### config.mk
export PLATFORM = ihp-sg13g2
export DESIGN_NAME = shift_unit_flat
export DESIGN_NICKNAME = d
export VERILOG_FILES = /design/src/rtl/shift_unit_if.sv /design/src/rtl/shift_unit.sv /design/src/flat_wrapper.sv
export SDC_FILE = /design/constraint.sdc
export NUM_CORES = 1
export LEC_CHECK = 0
export BUFFER_PORTS_ARGS = -buffer_cell sg13g2_buf_2
export CAP_MARGIN = 20
export CORE_MARGIN = 20
export CORE_UTILIZATION = 45
export CTS_BUF_LIST = sg13g2_buf_8
export DETAILED_ROUTE_END_ITERATION = 7
export GPL_ROUTABILITY_DRIVEN = 1
export MAX_ROUTING_LAYER = Metal4
export PLACE_DENSITY = 0.63
export SETUP_SLACK_MARGIN = 0.4
export SYNTH_ARGS = -nofsm -noshare
export SYNTH_HDL_FRONTEND = slang
export SYNTH_HIERARCHICAL = 1
export SYNTH_SLANG_ARGS = --single-unit
### constraint.sdc
create_clock -name clk -period 5.4 [get_ports clk]
set_clock_uncertainty 0.05 [all_clocks]
set_input_delay 0.81 -clock clk [delete_from_list [all_inputs] [get_ports clk]]
set_output_delay 0.81 -clock clk [all_outputs]
set_load 0.05 [all_outputs]
### src/rtl/shift_unit_if.sv
// Request/response bundle for the shift unit: operand, amount and function in,
// registered result and its valid flag out.
interface shift_unit_if #(
    parameter int N = 32
);
    localparam int K = $clog2(N);

    logic         in_valid;
    logic [N-1:0] a;
    logic [K-1:0] b;
    logic [1:0]   sf;
    logic [N-1:0] sures;
    logic         out_valid;

    modport master (
        output in_valid, a, b, sf,
        input  sures, out_valid
    );

    modport slave (
        input  in_valid, a, b, sf,
        output sures, out_valid
    );
endinterface

### src/rtl/shift_unit.sv
// Registered N-bit barrel shifter/rotator (SLL, SRL, ROTR, SRA) with one
// cycle of latency; left shifts reuse the right shifter via bit reversal.
module shift_stage #(
    parameter int N  = 32,
    parameter int SH = 1
) (
    input  logic [N-1:0] i_x,
    input  logic         i_en,
    input  logic         i_rot,
    input  logic         i_fill,
    output logic [N-1:0] o_y
);
    logic [SH-1:0] w_top;

    // Rotate re-inserts the bits falling off the bottom; otherwise replicate the fill bit.
    assign w_top = i_rot ? i_x[SH-1:0] : {SH{i_fill}};
    assign o_y   = i_en ? {w_top, i_x[N-1:SH]} : i_x;
endmodule

module shift_unit #(
    parameter  int N = 32,
    localparam int K = $clog2(N)
) (
    input  logic        clk,
    input  logic        rst_n,
    shift_unit_if.slave bus
);
    logic         w_left;
    logic         w_rot;
    logic         w_fill;
    logic [N-1:0] w_a_rev;
    logic [N-1:0] w_res_rev;
    logic [N-1:0] w_res;
    logic [N-1:0] w_stg [K+1];
    logic [N-1:0] r_sures;
    logic         r_vld;

    assign w_left = (bus.sf == 2'b00);
    assign w_rot  = (bus.sf == 2'b10);
    assign w_fill = (bus.sf == 2'b11) & bus.a[N-1];

    always_comb begin
        w_a_rev   = '0;
        w_res_rev = '0;
        for (int j = 0; j < N; j++) begin
            w_a_rev[j]   = bus.a[N-1-j];
            w_res_rev[j] = w_stg[K][N-1-j];
        end
    end

    assign w_stg[0] = w_left ? w_a_rev : bus.a;

    for (genvar i = 0; i < K; i++) begin : g_stage
        shift_stage #(
            .N  (N),
            .SH (1 << i)
        ) u_stage (
            .i_x    (w_stg[i]),
            .i_en   (bus.b[i]),
            .i_rot  (w_rot),
            .i_fill (w_fill),
            .o_y    (w_stg[i+1])
        );
    end

    assign w_res = w_left ? w_res_rev : w_stg[K];

    // Data register follows res even when idle; only the valid flag carries meaning.
    always_ff @(posedge clk) begin
        if (!rst_n) begin
            r_sures <= '0;
            r_vld   <= 1'b0;
        end else begin
            r_sures <= w_res;
            r_vld   <= bus.in_valid;
        end
    end

    assign bus.sures     = r_sures;
    assign bus.out_valid = r_vld;
endmodule

### src/flat_wrapper.sv
// flat-port wrapper written by rule: the top's interface ports become plain ports
module shift_unit_flat 
#(
    parameter  int N = 32,
    localparam int K = $clog2(N)
)
  (clk, rst_n, bus_in_valid, bus_a, bus_b, bus_sf, bus_sures, bus_out_valid);
  shift_unit_if #(.N(N)) bus_i ();
  input  logic clk;
  input  logic rst_n;
  input wire logic [$bits(bus_i.in_valid)-1:0] bus_in_valid;
  input wire logic [$bits(bus_i.a)-1:0] bus_a;
  input wire logic [$bits(bus_i.b)-1:0] bus_b;
  input wire logic [$bits(bus_i.sf)-1:0] bus_sf;
  output wire logic [$bits(bus_i.sures)-1:0] bus_sures;
  output wire logic [$bits(bus_i.out_valid)-1:0] bus_out_valid;
  assign bus_i.in_valid = bus_in_valid;
  assign bus_i.a = bus_a;
  assign bus_i.b = bus_b;
  assign bus_i.sf = bus_sf;
  assign bus_sures = bus_i.sures;
  assign bus_out_valid = bus_i.out_valid;
  shift_unit #(.N(N)) u_core (.clk(clk), .rst_n(rst_n), .bus(bus_i));
endmodule
==> results.sh, run 1 <==
export IMPL_status="finished clean"
export IMPL_drive_gt1_share_pct=19.59
export IMPL_grt_pass1_vias=3248
export IMPL_worst_path_max_fanout=8
export IMPL_seq_area_frac_synth_pct=20.66
export IMPL_maxCapViolCount=0
export IMPL_die_w_um=171.9
export IMPL_synth_area_um2=7826
export IMPL_place_gp_congestion=0.6342
export IMPL_port_buffers=74
export IMPL_start_util_pct=46.30
export IMPL_finalCritPeriodShare_pct=50.05
export IMPL_fill_cells=995
export IMPL_antenna_found_initial=0
export IMPL_diodes=0
export IMPL_area_growth_pct=3.130
export IMPL_std_cell_rows=34
export IMPL_clock_sinks=33
export IMPL_cp_cell_sequence="buf_2 -> nor2_2 -> buf_1 -> buf_1 -> mux2_1 -> mux2_1 -> mux2_1 -> mux2_1 -> mux2_1 -> mux2_2 -> mux2_1 -> and2_1 -> mux2_1"
export IMPL_root_buffer="buf_8"
export IMPL_wl_metal2_um=7064
export IMPL_finalNetCount=527
export IMPL_p_sw_share_pct=26.04
export IMPL_wl_um=12720
export IMPL_final_hold_viol_count=0
export IMPL_timing_fmax_mhz=370.0
export IMPL_holdCritPathClass="in2reg"
export IMPL_critPathKind="in2reg"
export IMPL_slowest_stage="buf_1"
export IMPL_dr_first_iter_drc_count=72
export IMPL_wl_per_cell_um=25.97
export IMPL_power_density_nw_per_um2=110.9
export IMPL_crit_path_end_kind="register"
export IMPL_setup_slack_ns=2.697
export IMPL_dp_slack_ns=2.489
export IMPL_peakVddDrop_mv=1.112
export IMPL_grt_max_degree=9
export IMPL_combPwrFrac_pct=36.6
export IMPL_postSynthAreaPerCell_um2=21.74
export IMPL_period_needed_ns=2.703
export IMPL_yosysWarnings=9
export IMPL_dr_pass1_iters=4
export IMPL_finalSetupTns_ns=0
export IMPL_drv_slew=0
export IMPL_holdBufCountCts=0
export IMPL_grt_overflow_total=0
export IMPL_die_y_um=171.9
export IMPL_route_vias_total=2814
export IMPL_finish_instance_area_um2=8070
export IMPL_cts_resized_gates=0
export IMPL_cts_buffer_depth=2
export IMPL_total_leakage_power_nw=601.1
export IMPL_dr_wl_metal4_um=175
export IMPL_ys_ff_latch=33
export IMPL_die_area_um2=29540
export IMPL_rsz0062_at_grt="no"
export IMPL_track_usage_pct=8.214
export IMPL_power_mw=0.8949
export IMPL_coreArea_um2=16900
export IMPL_hpwl_um=11130
export IMPL_placed_cell_area_um2=7820
export IMPL_path_clk_slew_ns=0.02
export IMPL_critPathMostFrequentCell="mux2_1"
export IMPL_num_io_pins=75
export IMPL_htreeDepth=3
export IMPL_route_detailed_vias_per_inst=5.743
export IMPL_cts_buffers=9
export IMPL_internal_power_mw=0.6613
export IMPL_taps=0
export IMPL_timing_slew_headroom_pct=86.25
export IMPL_arrival_ns=2.70
export IMPL_multi_input_area_um2=4981
export IMPL_critPathMaxStageDelay_ns=0.24
export IMPL_drcViolationCount=0
export IMPL_clkPwrFrac_pct=21.8
export IMPL_synthDistinctLibCells=12
export IMPL_wl_metal3_um=5483
export IMPL_drv_fanout=0
export IMPL_grt_pass1_wl_um=20020
export IMPL_setup_viol=0
export IMPL_drt_antenna_violating_nets=0
export IMPL_p_seq_share_pct=41.6
export IMPL_cts_setup_buffers=0
export IMPL_worst_pin_slew_ns=0.3448
export IMPL_syn_inst=360
export IMPL_required_ns=5.40
export IMPL_cp_start_kind="input port"
export IMPL_regArea_um2=1617
export IMPL_fin_hold_ws_ns=0.7560
export IMPL_cts_tree="built"
export IMPL_p_sw_mw=0.2330
[flip-flops by register name (all words and copies together) (netlist names)]
register              count
u_core/bus.out_valid      1
u_core/bus.sures         32
[cells by family after synthesis]
group,synth area share (%)
flip-flops,20.66
buffers and inverters,15.60
multiplexers,59.40
other,0.09274
AND/OR/NAND/NOR,4.243
[metal layers]
metal	track usage, %	vias up	share of wire, %
Metal1	-	1562	-
Metal2	15.48	1233	56
Metal3	8.941	19	43
Metal4	0	0	1.4
Metal5	-	-	0
[power by group through the flow]
stage / logic (mW) / registers (mW) / clock network [mW]
after detailed placement: 0.330 / 0.375 / 0
final: 0.327 / 0.372 / 0.195
after floorplan: 0.247 / 0.421 / 0
after CTS: 0.330 / 0.373 / 0.199
after global placement: 0.325 / 0.375 / 0
after global routing: 0.353 / 0.374 / 0.210
[cell usage after synthesis]
cell      number  area (um2)
mux2_1       243        4409
and2_1        33       299.4
dfrbpq_1      33        1617
buf_16        21       952.6
mux2_2        12       239.5
buf_8          9       212.3
buf_2          3       27.22
buf_4          2       29.03
and3_1         1       12.70
nor2_2         1       10.89
nor2b_1        1       9.072
tiehi          1       7.258
[per-stage QoR]
stage	std cells	utilization (%)
after CTS	490	47.75
final	490	47.75
after global placement	474	46.26
after global routing	490	47.75
after detailed placement	474	46.26
after floorplan	392	-
[critical path, delay by kind of cell]
family	cells	cell delay (ns)
AND/OR/NAND/NOR	2	0.17
multiplexers	8	1.19
buffers and inverters	3	0.51
[final cells by class]
class                           count  share of cell area (%)
Clock buffer                        9                   2.630
Clock inverter                      7                  0.4721
Multi-Input combinational cell    291                   61.71
Sequential cell                    33                   20.03
Tie cell                           33                   2.968
Timing Repair Buffer              117                   12.19
[worst paths after layout]
path	start	to	slack, ns	depth (start not counted)
worst max-delay path	bus_sf[0]	u_core/bus.sures[16]	2.70	13
worst min-delay path	bus_in_valid	u_core/bus.out_valid	0.76	2
[placed cells by master, fill, tap and decap left out, drive strengths merged]
cell type  count
buf          126
and2          33
nor2           1
and3           1
dfrbpq        33
inv            7
nor2b          1
mux2         255
tiehi         33
(Power assumes the default switching activity.)
==> run 2: changes to the inputs <==
--- a/config.mk
+++ b/config.mk
@@ -13,7 +13,7 @@
 export DETAILED_ROUTE_END_ITERATION = 7
 export GPL_ROUTABILITY_DRIVEN = 1
 export MAX_ROUTING_LAYER = Metal4
-export PLACE_DENSITY = 0.63
+export PLACE_DENSITY = 0.65
 export SETUP_SLACK_MARGIN = 0.4
 export SYNTH_ARGS = -nofsm -noshare
 export SYNTH_HDL_FRONTEND = slang
==> constraint.sdc (replaced) <==
create_clock -name clk -period 2.4 [get_ports clk]
set_clock_uncertainty 0.05 [all_clocks]
set_input_delay 0.36 -clock clk [delete_from_list [all_inputs] [get_ports clk]]
set_output_delay 0.36 -clock clk [all_outputs]
set_load 0.05 [all_outputs]
==> results.sh, run 2 (synthesis results as in run 1) <==
export IMPL_drt_antenna_violating_nets=0
export IMPL_total_leakage_power_nw=586.9
export IMPL_final_util_pct=49.48
export IMPL_timing_fmax_mhz=513.9
export IMPL_dr_pass1_iters=4
export IMPL_arrival_ns=1.94
export IMPL_diodes=0
export IMPL_worst_pin_slew_ns=0.2334
export IMPL_holdCritPathClass="in2reg"
export IMPL_worst_path_max_fanout=8
export IMPL_status="finished clean"
export IMPL_dr_wl_metal4_um=239
export IMPL_timing_slew_headroom_pct=90.69
export IMPL_num_io_pins=75
export IMPL_wl_metal3_um=5647
export IMPL_final_hold_viol_count=0
export IMPL_critPathKind="in2reg"
export IMPL_final_cell_mix="242 x mux2_1, 76 x buf_2, 45 x buf_1"
export IMPL_cp_start_kind="input port"
export IMPL_place_inst=478
export IMPL_route_detailed_vias_per_inst=5.759
export IMPL_drv_slew=0
export IMPL_holdBufCountCts=0
export IMPL_grt_max_degree=9
export IMPL_grt_pass1_wl_um=20180
export IMPL_root_buffer="buf_8"
export IMPL_wl_per_cell_um=25.71
export IMPL_die_y_um=171.9
export IMPL_crit_start="bus_sf[0]"
export IMPL_track_usage_pct=8.294
export IMPL_path_clk_slew_ns=0.02
export IMPL_cts_buffers=9
export IMPL_wl_um=12930
export IMPL_peakVddDrop_mv=1.699
export IMPL_setup_viol=0
export IMPL_grt_pass1_vias=3202
export IMPL_route_vias_total=2897
export IMPL_power_density_nw_per_um2=244.0
export IMPL_port_buffers=74
export IMPL_drv_fanout=0
export IMPL_largest_register_ffs=32
export IMPL_maxCapViolCount=0
export IMPL_drive_gt1_share_pct=21.67
export IMPL_area_growth_pct=6.886
export IMPL_fill_cells=993
export IMPL_die_area_um2=29540
export IMPL_place_gp_congestion=0.6310
export IMPL_start_util_pct=46.30
export IMPL_grt_overflow_total=0
export IMPL_dr_first_iter_drc_count=139
export IMPL_drcViolationCount=0
export IMPL_whs_path_depth=2
export IMPL_hold_path_startpoint="bus_in_valid"
export IMPL_die_w_um=171.9
export IMPL_finalCritPeriodShare_pct=81.08
export IMPL_coreArea_um2=16900
export IMPL_crit_path_end_kind="register"
export IMPL_antenna_found_initial=0
export IMPL_min_to="u_core/bus.out_valid"
export IMPL_finalNetCount=540
export IMPL_taps=0
export IMPL_rsz0062_at_grt="yes"
export IMPL_stdcell_count=503
export IMPL_hpwl_um=11180
export IMPL_clock_sinks=33
export IMPL_required_ns=2.39
export IMPL_std_cell_rows=34
export IMPL_htreeDepth=3
export IMPL_final_common_cell="mux2_1"
export IMPL_period_needed_ns=1.946
export IMPL_cts_buffer_depth=2
export IMPL_wl_metal2_um=7046
export IMPL_finalSetupTns_ns=0
export IMPL_cts_tree="built"
## run 2: cell types whose count changed in the layout (fill, tap and decap cells not counted)
cell,delta
buf_2,+2
buf_8,+7
nor2b_1,-1
buf_1,+2
mux2_2,+1
mux2_1,-1
buf_16,+2
nor2b_2,+1
## run 2: power by group
group,internal [mW],switching [mW]
registers,0.827,0.00930
clock network,0.283,0.154
logic,0.400,0.367
total,1.51,0.530
## run 2: layer usage
layer   part of all wire (%)  global-route usage (%)
Metal5                     0                       -
Metal4                   1.8                       0
Metal3                    44                   9.278
Metal2                    54                   15.31
## run 2: worst max-delay path by stage
stage                                 to  cells past startpoint  slack [ns]
detailed placement  u_core/bus.sures[31]                     13      -0.006
global route        u_core/bus.sures[31]                     13        0.37
finish              u_core/bus.sures[31]                     13        0.45
global placement    u_core/bus.sures[17]                     12        0.22
floorplan           u_core/bus.sures[16]                     12        0.51
CTS                 u_core/bus.sures[31]                     13        0.41
## run 2: layout make-up
class,count,area [um2],area share [%]
Multi-Input combinational cell,291,4986,59.61
Sequential cell,33,1617,19.33
Timing Repair Buffer,130,1272,15.21
Tie cell,33,239.5,2.863
Clock buffer,9,212.3,2.538
Clock inverter,7,38.10,0.4555
## run 2: stage by stage
stage	power (mW)	instance area, um2	hold slack [ns]	setup WS [ns]
2_1_floorplan	1.502	8061	0.4013	0.5058
3_3_place_gp	1.582	7911	0.4678	0.2165
3_5_place_dp	1.595	7925	0.4690	-0.006130
4_1_cts	2.044	8194	0.2877	0.4060
5_1_grt	2.139	8364	0.2817	0.3674
6_report	2.041	8364	0.3001	0.4540
## run 2: critical path: stages
cell and delay [ns]:
buf_16 0.06, nor2_2 0.09, buf_8 0.11, buf_8 0.09
mux2_1 0.17, mux2_1 0.14, mux2_1 0.16, mux2_1 0.15
mux2_1 0.14, mux2_2 0.14, mux2_1 0.12, and2_1 0.08
mux2_1 0.12
## run 2: timing repair
action                                  in CTS  in global routing
endpoints found under the setup margin      32                 32
setup buffers                                1                  8
pin swaps                                    1                  1
gates resized for setup                      3                 10
==> run 3: changes to the inputs <==
--- a/config.mk
+++ b/config.mk
@@ -5,6 +5,7 @@
 export SDC_FILE = /design/constraint.sdc
 export NUM_CORES = 1
 export LEC_CHECK = 0
+export ABC_AREA = 1
 export BUFFER_PORTS_ARGS = -buffer_cell sg13g2_buf_2
 export CAP_MARGIN = 20
 export CORE_MARGIN = 20
@@ -13,7 +14,7 @@
 export DETAILED_ROUTE_END_ITERATION = 7
 export GPL_ROUTABILITY_DRIVEN = 1
 export MAX_ROUTING_LAYER = Metal4
-export PLACE_DENSITY = 0.65
+export PLACE_DENSITY = 0.62
 export SETUP_SLACK_MARGIN = 0.4
 export SYNTH_ARGS = -nofsm -noshare
 export SYNTH_HDL_FRONTEND = slang
==> constraint.sdc (replaced) <==
create_clock -name clk -period 1.9 [get_ports clk]
set_clock_uncertainty 0.05 [all_clocks]
set_input_delay 0.285 -clock clk [delete_from_list [all_inputs] [get_ports clk]]
set_output_delay 0.285 -clock clk [all_outputs]
set_load 0.05 [all_outputs]
==> results.sh, run 3 <==
export IMPL_drive_gt1_share_pct=45.06
export IMPL_timing_fmax_mhz=543.0
export IMPL_hold_path_startpoint="bus_in_valid"
export IMPL_finalNetCount=807
export IMPL_place_inst=737
export IMPL_wl_metal3_um=6442
export IMPL_period_needed_ns=1.841
export IMPL_postSynthAreaPerCell_um2=14.47
export IMPL_worst_path_max_fanout=4
export IMPL_route_detailed_vias_per_inst=5.155
export IMPL_dr_pass1_iters=4
export IMPL_yosysWarnings=9
export IMPL_cts_buffer_depth=2
export IMPL_required_ns=1.89
export IMPL_fill_cells=1070
export IMPL_hpwl_um=13600
export IMPL_power_density_nw_per_um2=275.9
export IMPL_routed_top_layer="Metal4"
export IMPL_path_clk_slew_ns=0.03
export IMPL_drv_slew=0
export IMPL_holdBufCountCts=0
export IMPL_synthDistinctLibCells=22
export IMPL_finalCritPeriodShare_pct=96.92
export IMPL_taps=0
export IMPL_rsz0062_at_grt="yes"
export IMPL_worst_pin_slew_ns=0.2416
export IMPL_die_y_um=178.2
export IMPL_htreeDepth=3
export IMPL_final_common_cell="mux2_1"
export IMPL_area_growth_pct=16.40
export IMPL_num_io_pins=75
export IMPL_final_hold_viol_count=0
export IMPL_grt_pass1_vias=4135
export IMPL_cts_tree="built"
export IMPL_cp_top_family="simple AND/OR/NAND/NOR gates"
export IMPL_dr_first_iter_drc_count=185
export IMPL_drt_antenna_violating_nets=0
export IMPL_antenna_found_initial=0
export IMPL_drcViolationCount=0
export IMPL_final_cell_mix="118 x mux2_1, 86 x buf_2, 75 x nand2_2, 61 x buf_1, 53 x nor2_2"
export IMPL_cp_cell_sequence="buf_16 -> nor2_2 -> buf_2 -> nand2_2 -> o21ai_1 -> inv_1 -> buf_1 -> nand2_2 -> nand2_2 -> nand2_2 -> nand2b_1 -> nor2b_2 -> nand2b_1 -> nor2b_2 -> nand2b_1 -> nor2b_2 -> nand2b_1 -> nor2b_2 -> buf_1 -> nor2_2 -> nor2_2"
export IMPL_peakVddDrop_mv=5.056
export IMPL_status="finished clean"
export IMPL_p_sw_mw=0.8137
export IMPL_cp_start_kind="input port"
export IMPL_slowest_stage="buf_2"
export IMPL_stdcell_count=770
export IMPL_crit_path_end="u_core/bus.sures[31]"
export IMPL_synth_area_um2=8595
export IMPL_place_gp_congestion=0.6642
export IMPL_crit_path_end_kind="register"
export IMPL_crit_start="bus_sf[1]"
export IMPL_yosysTopAreaCell="mux2_1"
export IMPL_dp_slack_ns=-0.1618
export IMPL_critPathMaxStageDelay_ns=0.12
export IMPL_arrival_ns=1.83
export IMPL_largest_register_ffs=32
export IMPL_yosys_area_top_type_share_pct=25.75
export IMPL_grt_max_degree=9
export IMPL_coreArea_um2=18230
export IMPL_cts_buffers=9
export IMPL_synth_most_common_cell="mux2_1"
export IMPL_synth_area_top_cells="mux2_1 26%, dfrbpq_1 19%, buf_16 8.4%"
export IMPL_final_util_pct=54.89
export IMPL_syn_inst=594
export IMPL_p_seq_share_pct=37.7
export IMPL_grt_pass1_wl_um=25350
export IMPL_holdCritPathClass="in2reg"
export IMPL_power_mw=2.760
export IMPL_route_vias_total=3969
export IMPL_clkPwrFrac_pct=20.1
export IMPL_dominantRegCellSynth="dfrbpq_1"
export IMPL_port_buffers=74
export IMPL_grt_overflow_total=0
export IMPL_critPathKind="in2reg"
export IMPL_start_util_pct=47.16
export IMPL_setup_slack_ns=0.05853
export IMPL_ys_ff_latch=33
export IMPL_wl_metal2_um=9130
export IMPL_internal_power_mw=1.945
export IMPL_diodes=0
export IMPL_timing_slew_headroom_pct=90.36
export IMPL_seq_area_frac_synth_pct=18.81
export IMPL_regArea_um2=1617
export IMPL_drv_fanout=0
export IMPL_root_buffer="buf_8"
export IMPL_std_cell_rows=35
export IMPL_setup_viol=0
export IMPL_combPwrFrac_pct=42.3
export IMPL_dr_wl_metal4_um=311
export IMPL_clock_sinks=33
export IMPL_die_w_um=178.2
export IMPL_wl_per_cell_um=20.63
export IMPL_p_sw_share_pct=29.49
export IMPL_wl_um=15880
export IMPL_worst_path_buf_inv=5
export IMPL_track_usage_pct=9.424
export IMPL_maxCapViolCount=0
export IMPL_synth_commonest_cells="122 x mux2_1, 71 x nand2_1, 54 x inv_1, 53 x nand2_2, 51 x nor2b_1"
export IMPL_multi_input_area_um2=5717
export IMPL_crit_cells=21
export IMPL_total_leakage_power_nw=583.5
export IMPL_die_area_um2=31760
==> run 3: cell families after synthesis <==
kind of cell / share of synthesized area [%]
AND/OR/NAND/NOR: 31.54
multiplexers: 26.68
buffers and inverters: 18.18
AO/OA/AOI/OAI: 4.708
flip-flops: 18.81
other: 0.08444
==> run 3: worst min-delay path by stage <==
| stage | endpoint | cells after the start |
|---|---|---|
| 2_1_floorplan | u_core/bus.out_valid | 2 |
| 5_1_grt | u_core/bus.out_valid | 3 |
| 3_3_place_gp | u_core/bus.out_valid | 3 |
| 3_5_place_dp | u_core/bus.out_valid | 3 |
| 4_1_cts | u_core/bus.out_valid | 3 |
| 6_report | u_core/bus.out_valid | 3 |
==> run 3: what timing repair did <==
| item | in CTS | in global routing |
|---|---|---|
| endpoints found under the setup margin | 32 | 32 |
| gates resized for setup | 54 | 34 |
| setup buffers | 10 | 7 |
| pin swaps | 14 | 13 |
==> run 3: routing by layer <==
layer / global-route usage [%] / vias up
Metal1: - / 2202
Metal5: - / -
Metal2: 18.41 / 1709
Metal4: 0 / 0
Metal3: 9.760 / 58
==> run 3: cell type report <==
cell class                      instances  area share, %
Multi-Input combinational cell        462          57.15
Inverter                               59          3.827
Clock buffer                            9          2.122
Sequential cell                        33          16.16
Timing Repair Buffer                  167          17.97
Clock inverter                          7         0.3808
Tie cell                               33          2.394
==> run 3: power groups by stage <==
stage	sequential, mW	clock, mW	combinational [mW]
2_1_floorplan	1.17	0	0.796
3_3_place_gp	1.05	0	1.06
3_5_place_dp	1.05	0	1.08
4_1_cts	1.04	0.570	1.14
5_1_grt	1.04	0.598	1.26
6_report	1.04	0.554	1.17
==> run 3: metrics by stage <==
step | setup TNS, ns | hold slack (ns) | cell area [um2]
3_3_place_gp | -1.485 | 0.3839 | 9132
3_5_place_dp | -2.949 | 0.3865 | 9132
5_1_grt | -0.5282 | 0.2007 | 10000
4_1_cts | 0 | 0.2020 | 9818
2_1_floorplan | 0 | 0.3181 | 8994
6_report | 0 | 0.2139 | 10000
